File: src/rtl/resp_formatter.sv
// resp_formatter
//   Turns a result word (or an error flag) into one ASCII hex text line and
//   hands it to the UART transmit port one byte at a time.
//   Normal line : ["0x"] + DATA_WIDTH/4 hex digits (MSB first) + [CR] LF
//   Error line  : "ERR" + [CR] LF
// Ports
//   clk_i, rst_ni         clock, asynchronous active-low reset
//   req_i                 start pulse, accepted only in IDLE
//   req_err_i             with req_i: send "ERR" instead of the word
//   req_data_i            result word, latched with req_i
//   busy_o                high while a line is in progress
//   done_o                one-cycle pulse after the last byte strobe
//   tx_irq_o, tx_data_o   byte strobe and byte towards uart_if
//   tx_busy_i             uart_if busy; strobes wait while it is high
module resp_formatter #(
  parameter int DATA_WIDTH = 32,
  parameter int PREFIX_EN  = 1,
  parameter int UPPER_CASE = 1,
  parameter int EOL_CRLF   = 1
) (
  input  logic                  clk_i,
  input  logic                  rst_ni,
  input  logic                  req_i,
  input  logic                  req_err_i,
  input  logic [DATA_WIDTH-1:0] req_data_i,
  output logic                  busy_o,
  output logic                  done_o,
  output logic                  tx_irq_o,
  output logic [7:0]            tx_data_o,
  input  logic                  tx_busy_i
);

  localparam int NDIG     = DATA_WIDTH / 4;
  localparam int PFX_LEN  = 2 * PREFIX_EN;
  localparam int EOL_LEN  = 1 + EOL_CRLF;
  localparam int NORM_LEN = PFX_LEN + NDIG + EOL_LEN;
  localparam int ERR_LEN  = 3 + EOL_LEN;
  localparam int MAX_LEN  = (NORM_LEN > ERR_LEN) ? NORM_LEN : ERR_LEN;
  localparam int IDX_W    = $clog2(MAX_LEN + 1);

  localparam logic [IDX_W-1:0] C_ONE      = IDX_W'(1);
  localparam logic [IDX_W-1:0] C_TWO      = IDX_W'(2);
  localparam logic [IDX_W-1:0] C_THREE    = IDX_W'(3);
  localparam logic [IDX_W-1:0] C_DIG_END  = IDX_W'(PFX_LEN + NDIG);
  localparam logic [IDX_W-1:0] C_NORM_LST = IDX_W'(NORM_LEN - 1);
  localparam logic [IDX_W-1:0] C_ERR_LST  = IDX_W'(ERR_LEN - 1);

  typedef enum logic [2:0] {
    S_IDLE, S_LOAD, S_WAIT, S_SEND, S_HOLD, S_DONE
  } state_t;

  state_t                r_state;
  logic [IDX_W-1:0]      r_index;
  logic [DATA_WIDTH-1:0] r_shift;
  logic                  r_err;
  logic                  r_busy;
  logic                  r_done;
  logic                  r_irq;
  logic [7:0]            r_data;

  logic [3:0]            w_nibble;
  logic                  w_in_prefix;
  logic                  w_is_digit;
  logic [IDX_W-1:0]      w_last;
  logic [7:0]            w_byte;

  function automatic logic [7:0] hex_ascii(input logic [3:0] n);
    logic [7:0] base;
    base = (UPPER_CASE != 0) ? 8'h41 : 8'h61;
    if (n < 4'd10) return 8'h30 + {4'h0, n};
    else           return base + {4'h0, n} - 8'd10;
  endfunction

  // The digit to send is always the top nibble; the word is shifted left
  // after each digit byte so no variable part-select is needed.
  assign w_nibble    = r_shift[DATA_WIDTH-1 -: 4];
  assign w_in_prefix = (PREFIX_EN != 0) && (r_index < C_TWO);
  assign w_is_digit  = !r_err && !w_in_prefix && (r_index < C_DIG_END);
  assign w_last      = r_err ? C_ERR_LST : C_NORM_LST;

  always_comb begin
    w_byte = 8'h0A;
    if (r_err) begin
      if (r_index < C_THREE)
        w_byte = (r_index == '0) ? 8'h45 : 8'h52;
      else if ((EOL_CRLF != 0) && (r_index == C_THREE))
        w_byte = 8'h0D;
    end else begin
      if (w_in_prefix)
        w_byte = (r_index == C_ONE) ? 8'h78 : 8'h30;
      else if (r_index < C_DIG_END)
        w_byte = hex_ascii(w_nibble);
      else if ((EOL_CRLF != 0) && (r_index == C_DIG_END))
        w_byte = 8'h0D;
    end
  end

  always_ff @(posedge clk_i or negedge rst_ni) begin
    if (!rst_ni) begin
      r_state <= S_IDLE;
      r_index <= '0;
      r_shift <= '0;
      r_err   <= 1'b0;
      r_busy  <= 1'b0;
      r_done  <= 1'b0;
      r_irq   <= 1'b0;
      r_data  <= 8'h00;
    end else begin
      case (r_state)
        S_IDLE: begin
          r_done <= 1'b0;
          if (req_i) begin
            r_shift <= req_data_i;
            r_err   <= req_err_i;
            r_index <= '0;
            r_busy  <= 1'b1;
            r_state <= S_LOAD;
          end
        end
        S_LOAD: begin
          r_data  <= w_byte;
          r_state <= S_WAIT;
        end
        S_WAIT: begin
          if (!tx_busy_i) begin
            r_irq   <= 1'b1;
            r_state <= S_SEND;
          end
        end
        S_SEND: begin
          r_irq   <= 1'b0;
          r_state <= S_HOLD;
        end
        // Dead cycle so uart_if has time to raise tx_busy before the next WAIT.
        S_HOLD: begin
          if (r_index == w_last) begin
            r_busy  <= 1'b0;
            r_done  <= 1'b1;
            r_state <= S_DONE;
          end else begin
            if (w_is_digit) r_shift <= r_shift << 4;
            r_index <= r_index + C_ONE;
            r_state <= S_LOAD;
          end
        end
        S_DONE: begin
          r_done  <= 1'b0;
          r_state <= S_IDLE;
        end
        default: r_state <= S_IDLE;
      endcase
    end
  end

  assign busy_o    = r_busy;
  assign done_o    = r_done;
  assign tx_irq_o  = r_irq;
  assign tx_data_o = r_data;

endmodule

File: config.mk
export PLATFORM = ihp-sg13g2
export DESIGN_NAME = resp_formatter
export DESIGN_NICKNAME = d
export VERILOG_FILES = /design/src/rtl/resp_formatter.sv
export SDC_FILE = /design/constraint.sdc
export NUM_CORES = 1
export LEC_CHECK = 0
export ABC_AREA = 1
export ABC_CLOCK_PERIOD_IN_PS = 2200
export BUFFER_PORTS_ARGS = -buffer_cell sg13g2_buf_2
export CELL_PAD_IN_SITES_DETAIL_PLACEMENT = 1
export CELL_PAD_IN_SITES_GLOBAL_PLACEMENT = 1
export CORE_MARGIN = 20
export CORE_UTILIZATION = 45
export DETAILED_ROUTE_END_ITERATION = 6
export GPL_ROUTABILITY_DRIVEN = 0
export HOLD_SLACK_MARGIN = 0.03
export PLACE_DENSITY = 0.93
export SLEW_MARGIN = 20
export SYNTH_ARGS = -nofsm -noshare
export SYNTH_HDL_FRONTEND = slang
export SYNTH_SLANG_ARGS = --single-unit
File: constraint.sdc
create_clock -name clk_i -period 2.2 [get_ports clk_i]
set_clock_uncertainty 0.1 [all_clocks]
set_input_delay 0.44 -clock clk_i [delete_from_list [all_inputs] [get_ports clk_i]]
set_output_delay 0.44 -clock clk_i [all_outputs]
set_load 0.02 [all_outputs]
==> results of run 1 <==
-- placed cells by master, fill, tap and decap left out, drive strengths merged --
cell and count:
nand2 80, nor2b 1, buf 83, nand2b 8
dfrbpq 50, nand3 16, nor3 4, nand4 3
a21o 2, a21oi 21, o21ai 60, nor2 32
inv 50, and2 1, tielo 1
-- worst min-delay path, delay by kind of cell, from the launching register on --
kind / cells / cell delay [ns]
DFF: 1 / 0.18
and+or+nand+nor: 1 / 0.03
AOI/OAI and AO/OA: 1 / 0.05
-- per-stage QoR --
step           instance area [sq um]  setup WS, ns
2_1_floorplan                   4890          1.06
3_3_place_gp                    5240         0.756
3_5_place_dp                    5240         0.641
4_1_cts                         5410         0.624
5_1_grt                         5410         0.450
6_report                        5410         0.614
-- routing by layer --
| metal | share of wire (%) | global-route usage [%] |
|---|---|---|
| Metal4 | 1.2 | 0 |
| Metal5 | 0.060 | 0 |
| Metal2 | 58 | 18.1 |
| Metal3 | 41 | 9.83 |
-- cell usage after synthesis --
cell,number,area [sq um]
nand2_1,75,544
o21ai_1,60,544
dfrbpq_1,50,2450
inv_1,41,223
nor2_1,29,210
a21oi_1,21,191
nand3_1,16,145
buf_8,8,189
nand2b_1,8,72.6
buf_2,5,45.4
nand2_2,5,54.4
buf_1,3,21.8
nand4_1,3,32.7
nor2_2,3,32.7
nor3_1,3,27.2
a21o_1,2,25.4
inv_2,2,14.5
and2_1,1,9.07
buf_4,1,14.5
inv_4,1,10.9
nor2b_1,1,9.07
nor3_2,1,16.3
tielo,1,7.26
-- state kept, by name, summed over array words and instances (netlist names) --
signal and cells:
busy_o 1, done_o 1, r_err 1, r_index 4, r_shift 32, r_state 3, tx_data_o 7, tx_irq_o 1
-- worst max-delay path by stage --
stage               depth (start not counted)                       to  slack (ns)                    from
finish                                     10  r_shift[10]$_DFFE_PN0P_        0.61  r_state[1]$_DFFE_PN0P_
global route                               10  r_shift[10]$_DFFE_PN0P_        0.45  r_state[1]$_DFFE_PN0P_
CTS                                        10  r_shift[10]$_DFFE_PN0P_        0.62  r_state[1]$_DFFE_PN0P_
detailed placement                         10  r_shift[10]$_DFFE_PN0P_        0.64  r_state[1]$_DFFE_PN0P_
global placement                            8   r_shift[1]$_DFFE_PN0P_        0.76                   req_i
floorplan                                   7   r_shift[0]$_DFFE_PN0P_        1.06                   req_i
-- power by group through the flow --
| stage | Clock [W] | Combinational [W] | Sequential [W] |
|---|---|---|---|
| 5_1_grt | 0.000412 | 0.00107 | 0.00193 |
| 2_1_floorplan | 0 | 0.000693 | 0.00193 |
| 3_3_place_gp | 0 | 0.000889 | 0.00191 |
| 3_5_place_dp | 0 | 0.000936 | 0.00193 |
| 4_1_cts | 0.000378 | 0.000948 | 0.00191 |
| 6_report | 0.000371 | 0.000940 | 0.00191 |
-- layout make-up --
type                            count  area, sq um
Fill cell                         770         4780
Sequential cell                    50         2450
Multi-Input combinational cell    228         1910
Timing Repair Buffer               74          624
Inverter                           44          249
Clock buffer                        9          131
Clock inverter                      6         32.7
Tie cell                            1         7.26
-- cell families after synthesis --
group | synth area share [%]
flops | 50.1
buf+inv | 10.6
simple gates | 23.6
compound gates | 15.5
other cells | 0.148
==> impl_results.md, run 1 <==
* Outcome: complete, no violations
* Shortest period the worst path allows at 1.59 ns
* Setup repair bufs after CTS at 0
* Maximum clock path buffer count at 2
* Average wire per cell in the routed design at 24.2 um
* Cell repeated most along the worst path: buf_1
* Worst Setup Start Kind: flip-flop
* Reg2reg end: r_shift[10]$_DFFE_PN0P_
* Switching power total at 0.000949 W
* Category of the critical setup timing path: reg2reg
* Register bit total from synthesis at 50
* CTS sink count at 50
* Antenna-violating nets left at 0
* Logic gate share of total power at 29.2%
* Average vias per placed instance at 5.84
* Slew at the pin closest to its max-slew limit at 0.269 ns
* Sum of negative setup slack at 0 ns
* H-tree depth at 3
* Portion of the clock cycle consumed by the worst path in the final layout at 72.1%
* Clock slew at the register clock pins of the worst setup and hold paths at 0.06 ns
* Power per unit of standard cell area at 595 mW/mm^2
* Overall routing resource usage at 6.73%
* Fraction of final layout cells sized beyond drive strength 1 at 16.7%
* Port buffer count at 46
* R2R Path Start: r_state[1]$_DFFE_PN0P_
* Hold path cells at 2
* Number of max-fanout violations in the final report at 0
* Hold Worst Slack at 0.191 ns
* Count of buffering cells on the critical path with inverters included at 4
* Total DRC errors in the routed layout at 0
* Clock buffer count from CTS at 9
* Upper clock frequency limit at 0.631 GHz
* Highest net fanout along the worst path at 8
* Grt ovf at 0
* Switching Share at 29.5%
* Number of standard cells in the final layout excluding fillers at 412
* I/O pins at 48
* Pin count of the biggest net entering global routing at 9
* Core Region at 0.0102 sq mm
* Gate count after technology mapping at 340
* Finish-stage setup viols at 0
* Core Util, Final at 53.1%
* Total design power at 0.00322 W
* Via count at 2408
* Horizontal extent of the die at 144 um
* Hold Crit Start: tx_irq_o$_DFFE_PN0P_
* Initial Utilization at 48.0%
* Die area at 0.0208 sq mm
* Latest clock arrival within the worst-skew pair at 0.24 ns
* Register-to-register path setup slack at 0.61 ns
* Via count of the first global-routing pass at 2541
* Seq pwr share at 59.3%
* Max-capacitance violation count at 0
* Placed Cells at 397
* DRC violation total after the first TritonRoute iteration at 109
* Syn Nets at 377
* Register area share after synthesis at 50.1%
* Largest delay contributor family on the critical path: buffers and inverters
* End of the worst hold path: tx_irq_o$_DFFE_PN0P_
* Number of gates resized after CTS at 0
* Initial DRT Pass Iterations at 4
* Detailed-route wire length at 9.98 mm
* IR drop worst, VDD at 0.00460 V
* Critical path endpoint category: flip-flop
* Hold Violations, Final at 0
* Area of the mapped netlist at 0.00489 sq mm
* Number of buffers inserted by hold repair at cts at 0
* Initial antenna violation count at 0
* Unrepaired setup endpoints after global routing: false
* Max-slew violations at 0
* YS warnings at 1
* Routed length on Metal3 at 4.11 mm
* Clk network pwr share at 11.5%
* Number of distinct library cell variants in the gate-level netlist after synthesis at 23
* Arrival time of the worst setup path at 1.59 ns
* Wire length of the first global-routing pass at 16.3 mm
* Worst relative slew slack at 89.3%
* Internal power of the cells at 0.00227 W
* Number of antenna diodes at 0
* Length in cells of the worst reg-to-reg path at 10
* Row count at 26
* Tightest Hold Check Type: reg2reg
* Leakage power at 275 nW
* Clock tree from TritonCTS: built
* Cell with the biggest individual delay on the critical path: dfrbpq_1
* Layout-stage area growth over the synthesis result at 10.6%
* Cells along the critical path: nor2_2, nand2_2, buf_2, buf_1, buf_1, buf_1, nand2_1, o21ai_1, nand2_1, o21ai_1
* Required time of the critical path at 2.21 ns
* Metal4 wire length at 120 um
* Number of tap cells inserted at 0
* Mean instance size in the synthesized netlist at 14.4 sq um
* Final net count at 445
* Delay of the slowest cell on the worst path at 0.22 ns
* CTS root buf: buf_4
* Die span in y at 144 um
* Total routed wire length on the Metal2 layer at 5.75 mm
* Post-DP HPWL at 8.04 mm
Power figures use the tool's default switching activity.
==> run 2: changes to the inputs <==
ABC_AREA = 0   (was 1)
ABC_CLOCK_PERIOD_IN_PS = 1290   (was 2200)
CORE_UTILIZATION = 42   (was 45)
PLACE_DENSITY = 0.88   (was 0.93)
clock period = 1.29 ns   (was 2.2 ns; I/O delays follow)
==> run 2 against run 1 <==
  * Sequential power increased by 75%
  * Combinational power up 110%
  * Cell count shrank 18%
  * Design area rose by 5.3%
  * Critical path depth is 4 lower
  * Utilization is 0.95 points lower
  * Clock-buffer cell count stayed put
  * Largest power group unchanged
  * Total power rose by 86%
  * Fmax up 31%
  * Critical path type unchanged
  * Worst hold slack worse by 0.095 ns
  * Wire length fell by 3.9%
  * Worst setup slack worse by 0.54 ns
  * Critical endpoint is now r_shift[25]$_DFFE_PN0P_
==> impl_results.md, run 2 <==
* Outcome: complete, no violations
* Via count at 2018 (-16%)
* H-tree depth at 3 (unchanged)
* Horizontal extent of the die at 148 um (+2.3%)
* Largest delay contributor family on the critical path: multiplexers
* Placed inst area at 0.00547 sq mm (+4.4%)
* Max-capacitance violation count at 0 (unchanged)
* Grt ovf at 0 (unchanged)
* Die area at 0.0218 sq mm (+4.7%)
* Die span in y at 148 um (+2.3%)
* Most common library cell in the layout ignoring fill and taps: mux2_1
* Register bit total from synthesis at 50 (unchanged)
* Register containing the most flip-flops in the final layout: r_shift
* Pin count of the biggest net entering global routing at 9 (unchanged)
* Sum of negative setup slack at 0 ns (unchanged)
* IR drop worst, VDD at 0.00697 V (+51%)
* Hold Violations, Final at 0 (unchanged)
* Wire length of the first global-routing pass at 15.0 mm (-8.2%)
* Commonest cells after routing, fill and taps aside: mux2_1, buf_2, dfrbpq_1
* Antenna-violating nets left at 0 (unchanged)
* Worst Setup Start Kind: flip-flop
* Upper clock frequency limit at 0.826 GHz (+31%)
* Clock buffer count from CTS at 9 (unchanged)
* Metal4 wire length at 31 um (-74%)
* Port buffer count at 46 (unchanged)
* Count of buffering cells on the critical path with inverters included at 2 (-2)
* DRC violation total after the first TritonRoute iteration at 121 (+11%)
* Overall routing resource usage at 6.11% (-0.61 points)
* Final net count at 369 (-17%)
* Library cell occupying the most area in the post-synthesis netlist: dfrbpq_1
* Delay of the slowest cell on the worst path at 0.22 ns (about the same)
* Metal2 GRT Util at 15.5% (-2.6 points)
* Core Region at 0.0109 sq mm (+7.2%)
* Cell area after layout at 0.00569 sq mm (+5.3%)
* Clock tree from TritonCTS: built
* Finish-stage setup viols at 0 (unchanged)
* Highest net fanout along the worst path at 8 (unchanged)
* Gate count after technology mapping at 246 (-28%)
* Number of fillers in the final layout at 715 (-7.1%)
* Leading cell types by count after synthesis: mux2_1, dfrbpq_1, nand2_1, nor2_1, o21ai_1
* Max-slew violations at 0 (unchanged)
* Number of tap cells inserted at 0 (unchanged)
* Most common cell in the netlist: mux2_1
* Category of the critical setup timing path: reg2reg
* I/O pins at 48 (unchanged)
* Unrepaired setup endpoints after global routing: false
* Latest clock arrival within the worst-skew pair at 0.24 ns (about the same)
* Maximum clock path buffer count at 2 (unchanged)
* Number of antenna diodes at 0 (unchanged)
* Metal3 routing resource usage after global routing at 9.65% (-0.18 points)
* Leakage power at 331 nW (+20%)
* Initial antenna violation count at 0 (unchanged)
* Portion of the clock cycle consumed by the worst path in the final layout at 93.9% (+22 points)
* Number of buffers inserted by hold repair at cts at 0 (unchanged)
* Number of distinct library cell variants in the gate-level netlist after synthesis at 32 (+39%)
* Metal4 routing resource usage after global routing at 0% (unchanged)
* Initial Utilization at 44.5% (-3.5 points)
* Routed length on Metal3 at 4.17 mm (+1.5%)
* Average vias per placed instance at 6.01 (+2.8%)
* Slew at the pin closest to its max-slew limit at 0.293 ns (+0.0238 ns)
* Top cell type's share of synthesized area at 50.4% (+0.28 points)
* Row count at 27 (+3.8%)
* Total DRC errors in the routed layout at 0 (unchanged)
* Shortest period the worst path allows at 1.21 ns (-0.375 ns)
* Number of max-fanout violations in the final report at 0 (unchanged)
* Arrival time of the worst setup path at 1.24 ns (-0.35 ns)
* Critical path endpoint category: flip-flop
* Clock slew at the register clock pins of the worst setup and hold paths at 0.06 ns (about the same)
* Most used flip-flop cell after synthesis: dfrbpq_1
* Worst relative slew slack at 88.3% (-0.95 points)
* CTS root buf: buf_4
* Layout-stage area growth over the synthesis result at 17.1%
* Total routed wire length on the Metal2 layer at 5.39 mm (-6.2%)
* Layer with the highest usage: Metal2
* Area of the mapped netlist at 0.00486 sq mm (-0.56%)
* Detailed-route wire length at 9.59 mm (-3.9%)
* Post-DP HPWL at 7.60 mm (-5.4%)
* Register area share after synthesis at 50.4% (+0.28 points)
* Fraction of final layout cells sized beyond drive strength 1 at 24.4% (+7.7 points)
* Initial DRT Pass Iterations at 4 (unchanged)
* Power per unit of standard cell area at 1050 mW/mm^2 (+76%)
* Via count of the first global-routing pass at 2253 (-11%)
* Required time of the critical path at 1.32 ns (-0.89 ns)
* Tightest Hold Check Type: in2reg
* CTS sink count at 50 (unchanged)
* Average wire per cell in the routed design at 28.6 um (+18%)
* Cell with the biggest individual delay on the critical path: mux2_1
* Flip-flop count of the largest register after layout at 32 (unchanged)
* Cells along the critical path: nor2_1, mux2_1, a21oi_2, buf_8, buf_1, mux2_2
* YS warnings at 1 (unchanged)
* Syn Nets at 283 (-25%)
* Leading post-synthesis cells by cell area: dfrbpq_1, mux2_1, nand2_1
* Mean instance size in the synthesized netlist at 19.8 sq um (+37%)
[run 2: cell count changes after synthesis, moves of 13 or more]
cell / change
o21ai_1: -48
inv_1: -33
a21oi_1: -13
nand2_1: -56
mux2_1: +56
nor2_1: -15
[run 2: tightest hold or removal path: cells and delay by family]
| kind | cells | cell delay (ns) |
|---|---|---|
| buf+inv | 1 | 0.06 |
| simple gates | 2 | 0.08 |
[run 2: final timing paths]
kind,slack (ns),from,to,cells after the start
worst max-delay path,0.08,r_index[1]$_DFFE_PN0P_,r_shift[25]$_DFFE_PN0P_,6
worst min-delay path,0.1,req_data_i[2],r_shift[2]$_DFFE_PN0P_,3
worst max register to register,0.08,r_index[1]$_DFFE_PN0P_,r_shift[25]$_DFFE_PN0P_,6
worst min register to register,0.18,r_shift[2]$_DFFE_PN0P_,r_shift[2]$_DFFE_PN0P_,2
max in group asynchronous,0.60,rst_ni,tx_data_o[2]$_DFFE_PN0P_,2
min in group asynchronous,0.18,rst_ni,r_shift[10]$_DFFE_PN0P_,1
[run 2: routing by layer]
layer / vias to the layer above / share of wire [%]
Metal1: 1077 / -
Metal2: 933 / 56
Metal3: 8 / 43
Metal4: 0 / 0.32
Metal5: - / 0
[run 2: area by class of cell]
class | instances | area [sq um] | share of cell area (%)
Sequential cell | 50 | 2450 | 43.1
Multi-Input combinational cell | 171 | 2180 | 38.3
Timing Repair Buffer | 91 | 847 | 14.9
Clock buffer | 9 | 131 | 2.29
Inverter | 8 | 43.5 | 0.765
Clock inverter | 6 | 32.7 | 0.574
Tie cell | 1 | 7.26 | 0.127
[run 2: repair_timing]
item                       in CTS  in global routing
setup buffers                   1                  0
gates resized for setup         1                  8
setup endpoints to repair      17                 35
pin swaps                       1                  1
[run 2: cell families after synthesis]
family	count (synthesis)	synth area share, %
AND/OR/NAND/NOR	76	14.1
multiplexers	59	22.1
flip-flops	50	50.4
AO/OA/AOI/OAI	32	6.94
buffers and inverters	24	5.15
XOR/XNOR	4	1.19
other	1	0.149
[run 2: stage by stage]
stage | std cells | worst slack [ns] | util [%] | hold WS, ns | total power (W)
after floorplan | 246 | 0.0202 | - | 0.160 | 0.00476
after global placement | 320 | 0.0499 | 50.1 | 0.171 | 0.00522
after detailed placement | 320 | 0.00538 | 50.1 | 0.175 | 0.00533
after CTS | 336 | 0.0255 | 51.9 | 0.0846 | 0.00598
after global routing | 336 | 0.00984 | 52.1 | 0.0946 | 0.00627
final | 336 | 0.0793 | 52.1 | 0.0959 | 0.00597
[run 2: report_power, final]
| part | internal [W] | switching, W | total, W |
|---|---|---|---|
| clock | 0.000272 | 0.000353 | 0.000625 |
| combinational | 0.00110 | 0.000901 | 0.00200 |
| sequential | 0.00306 | 0.000287 | 0.00335 |
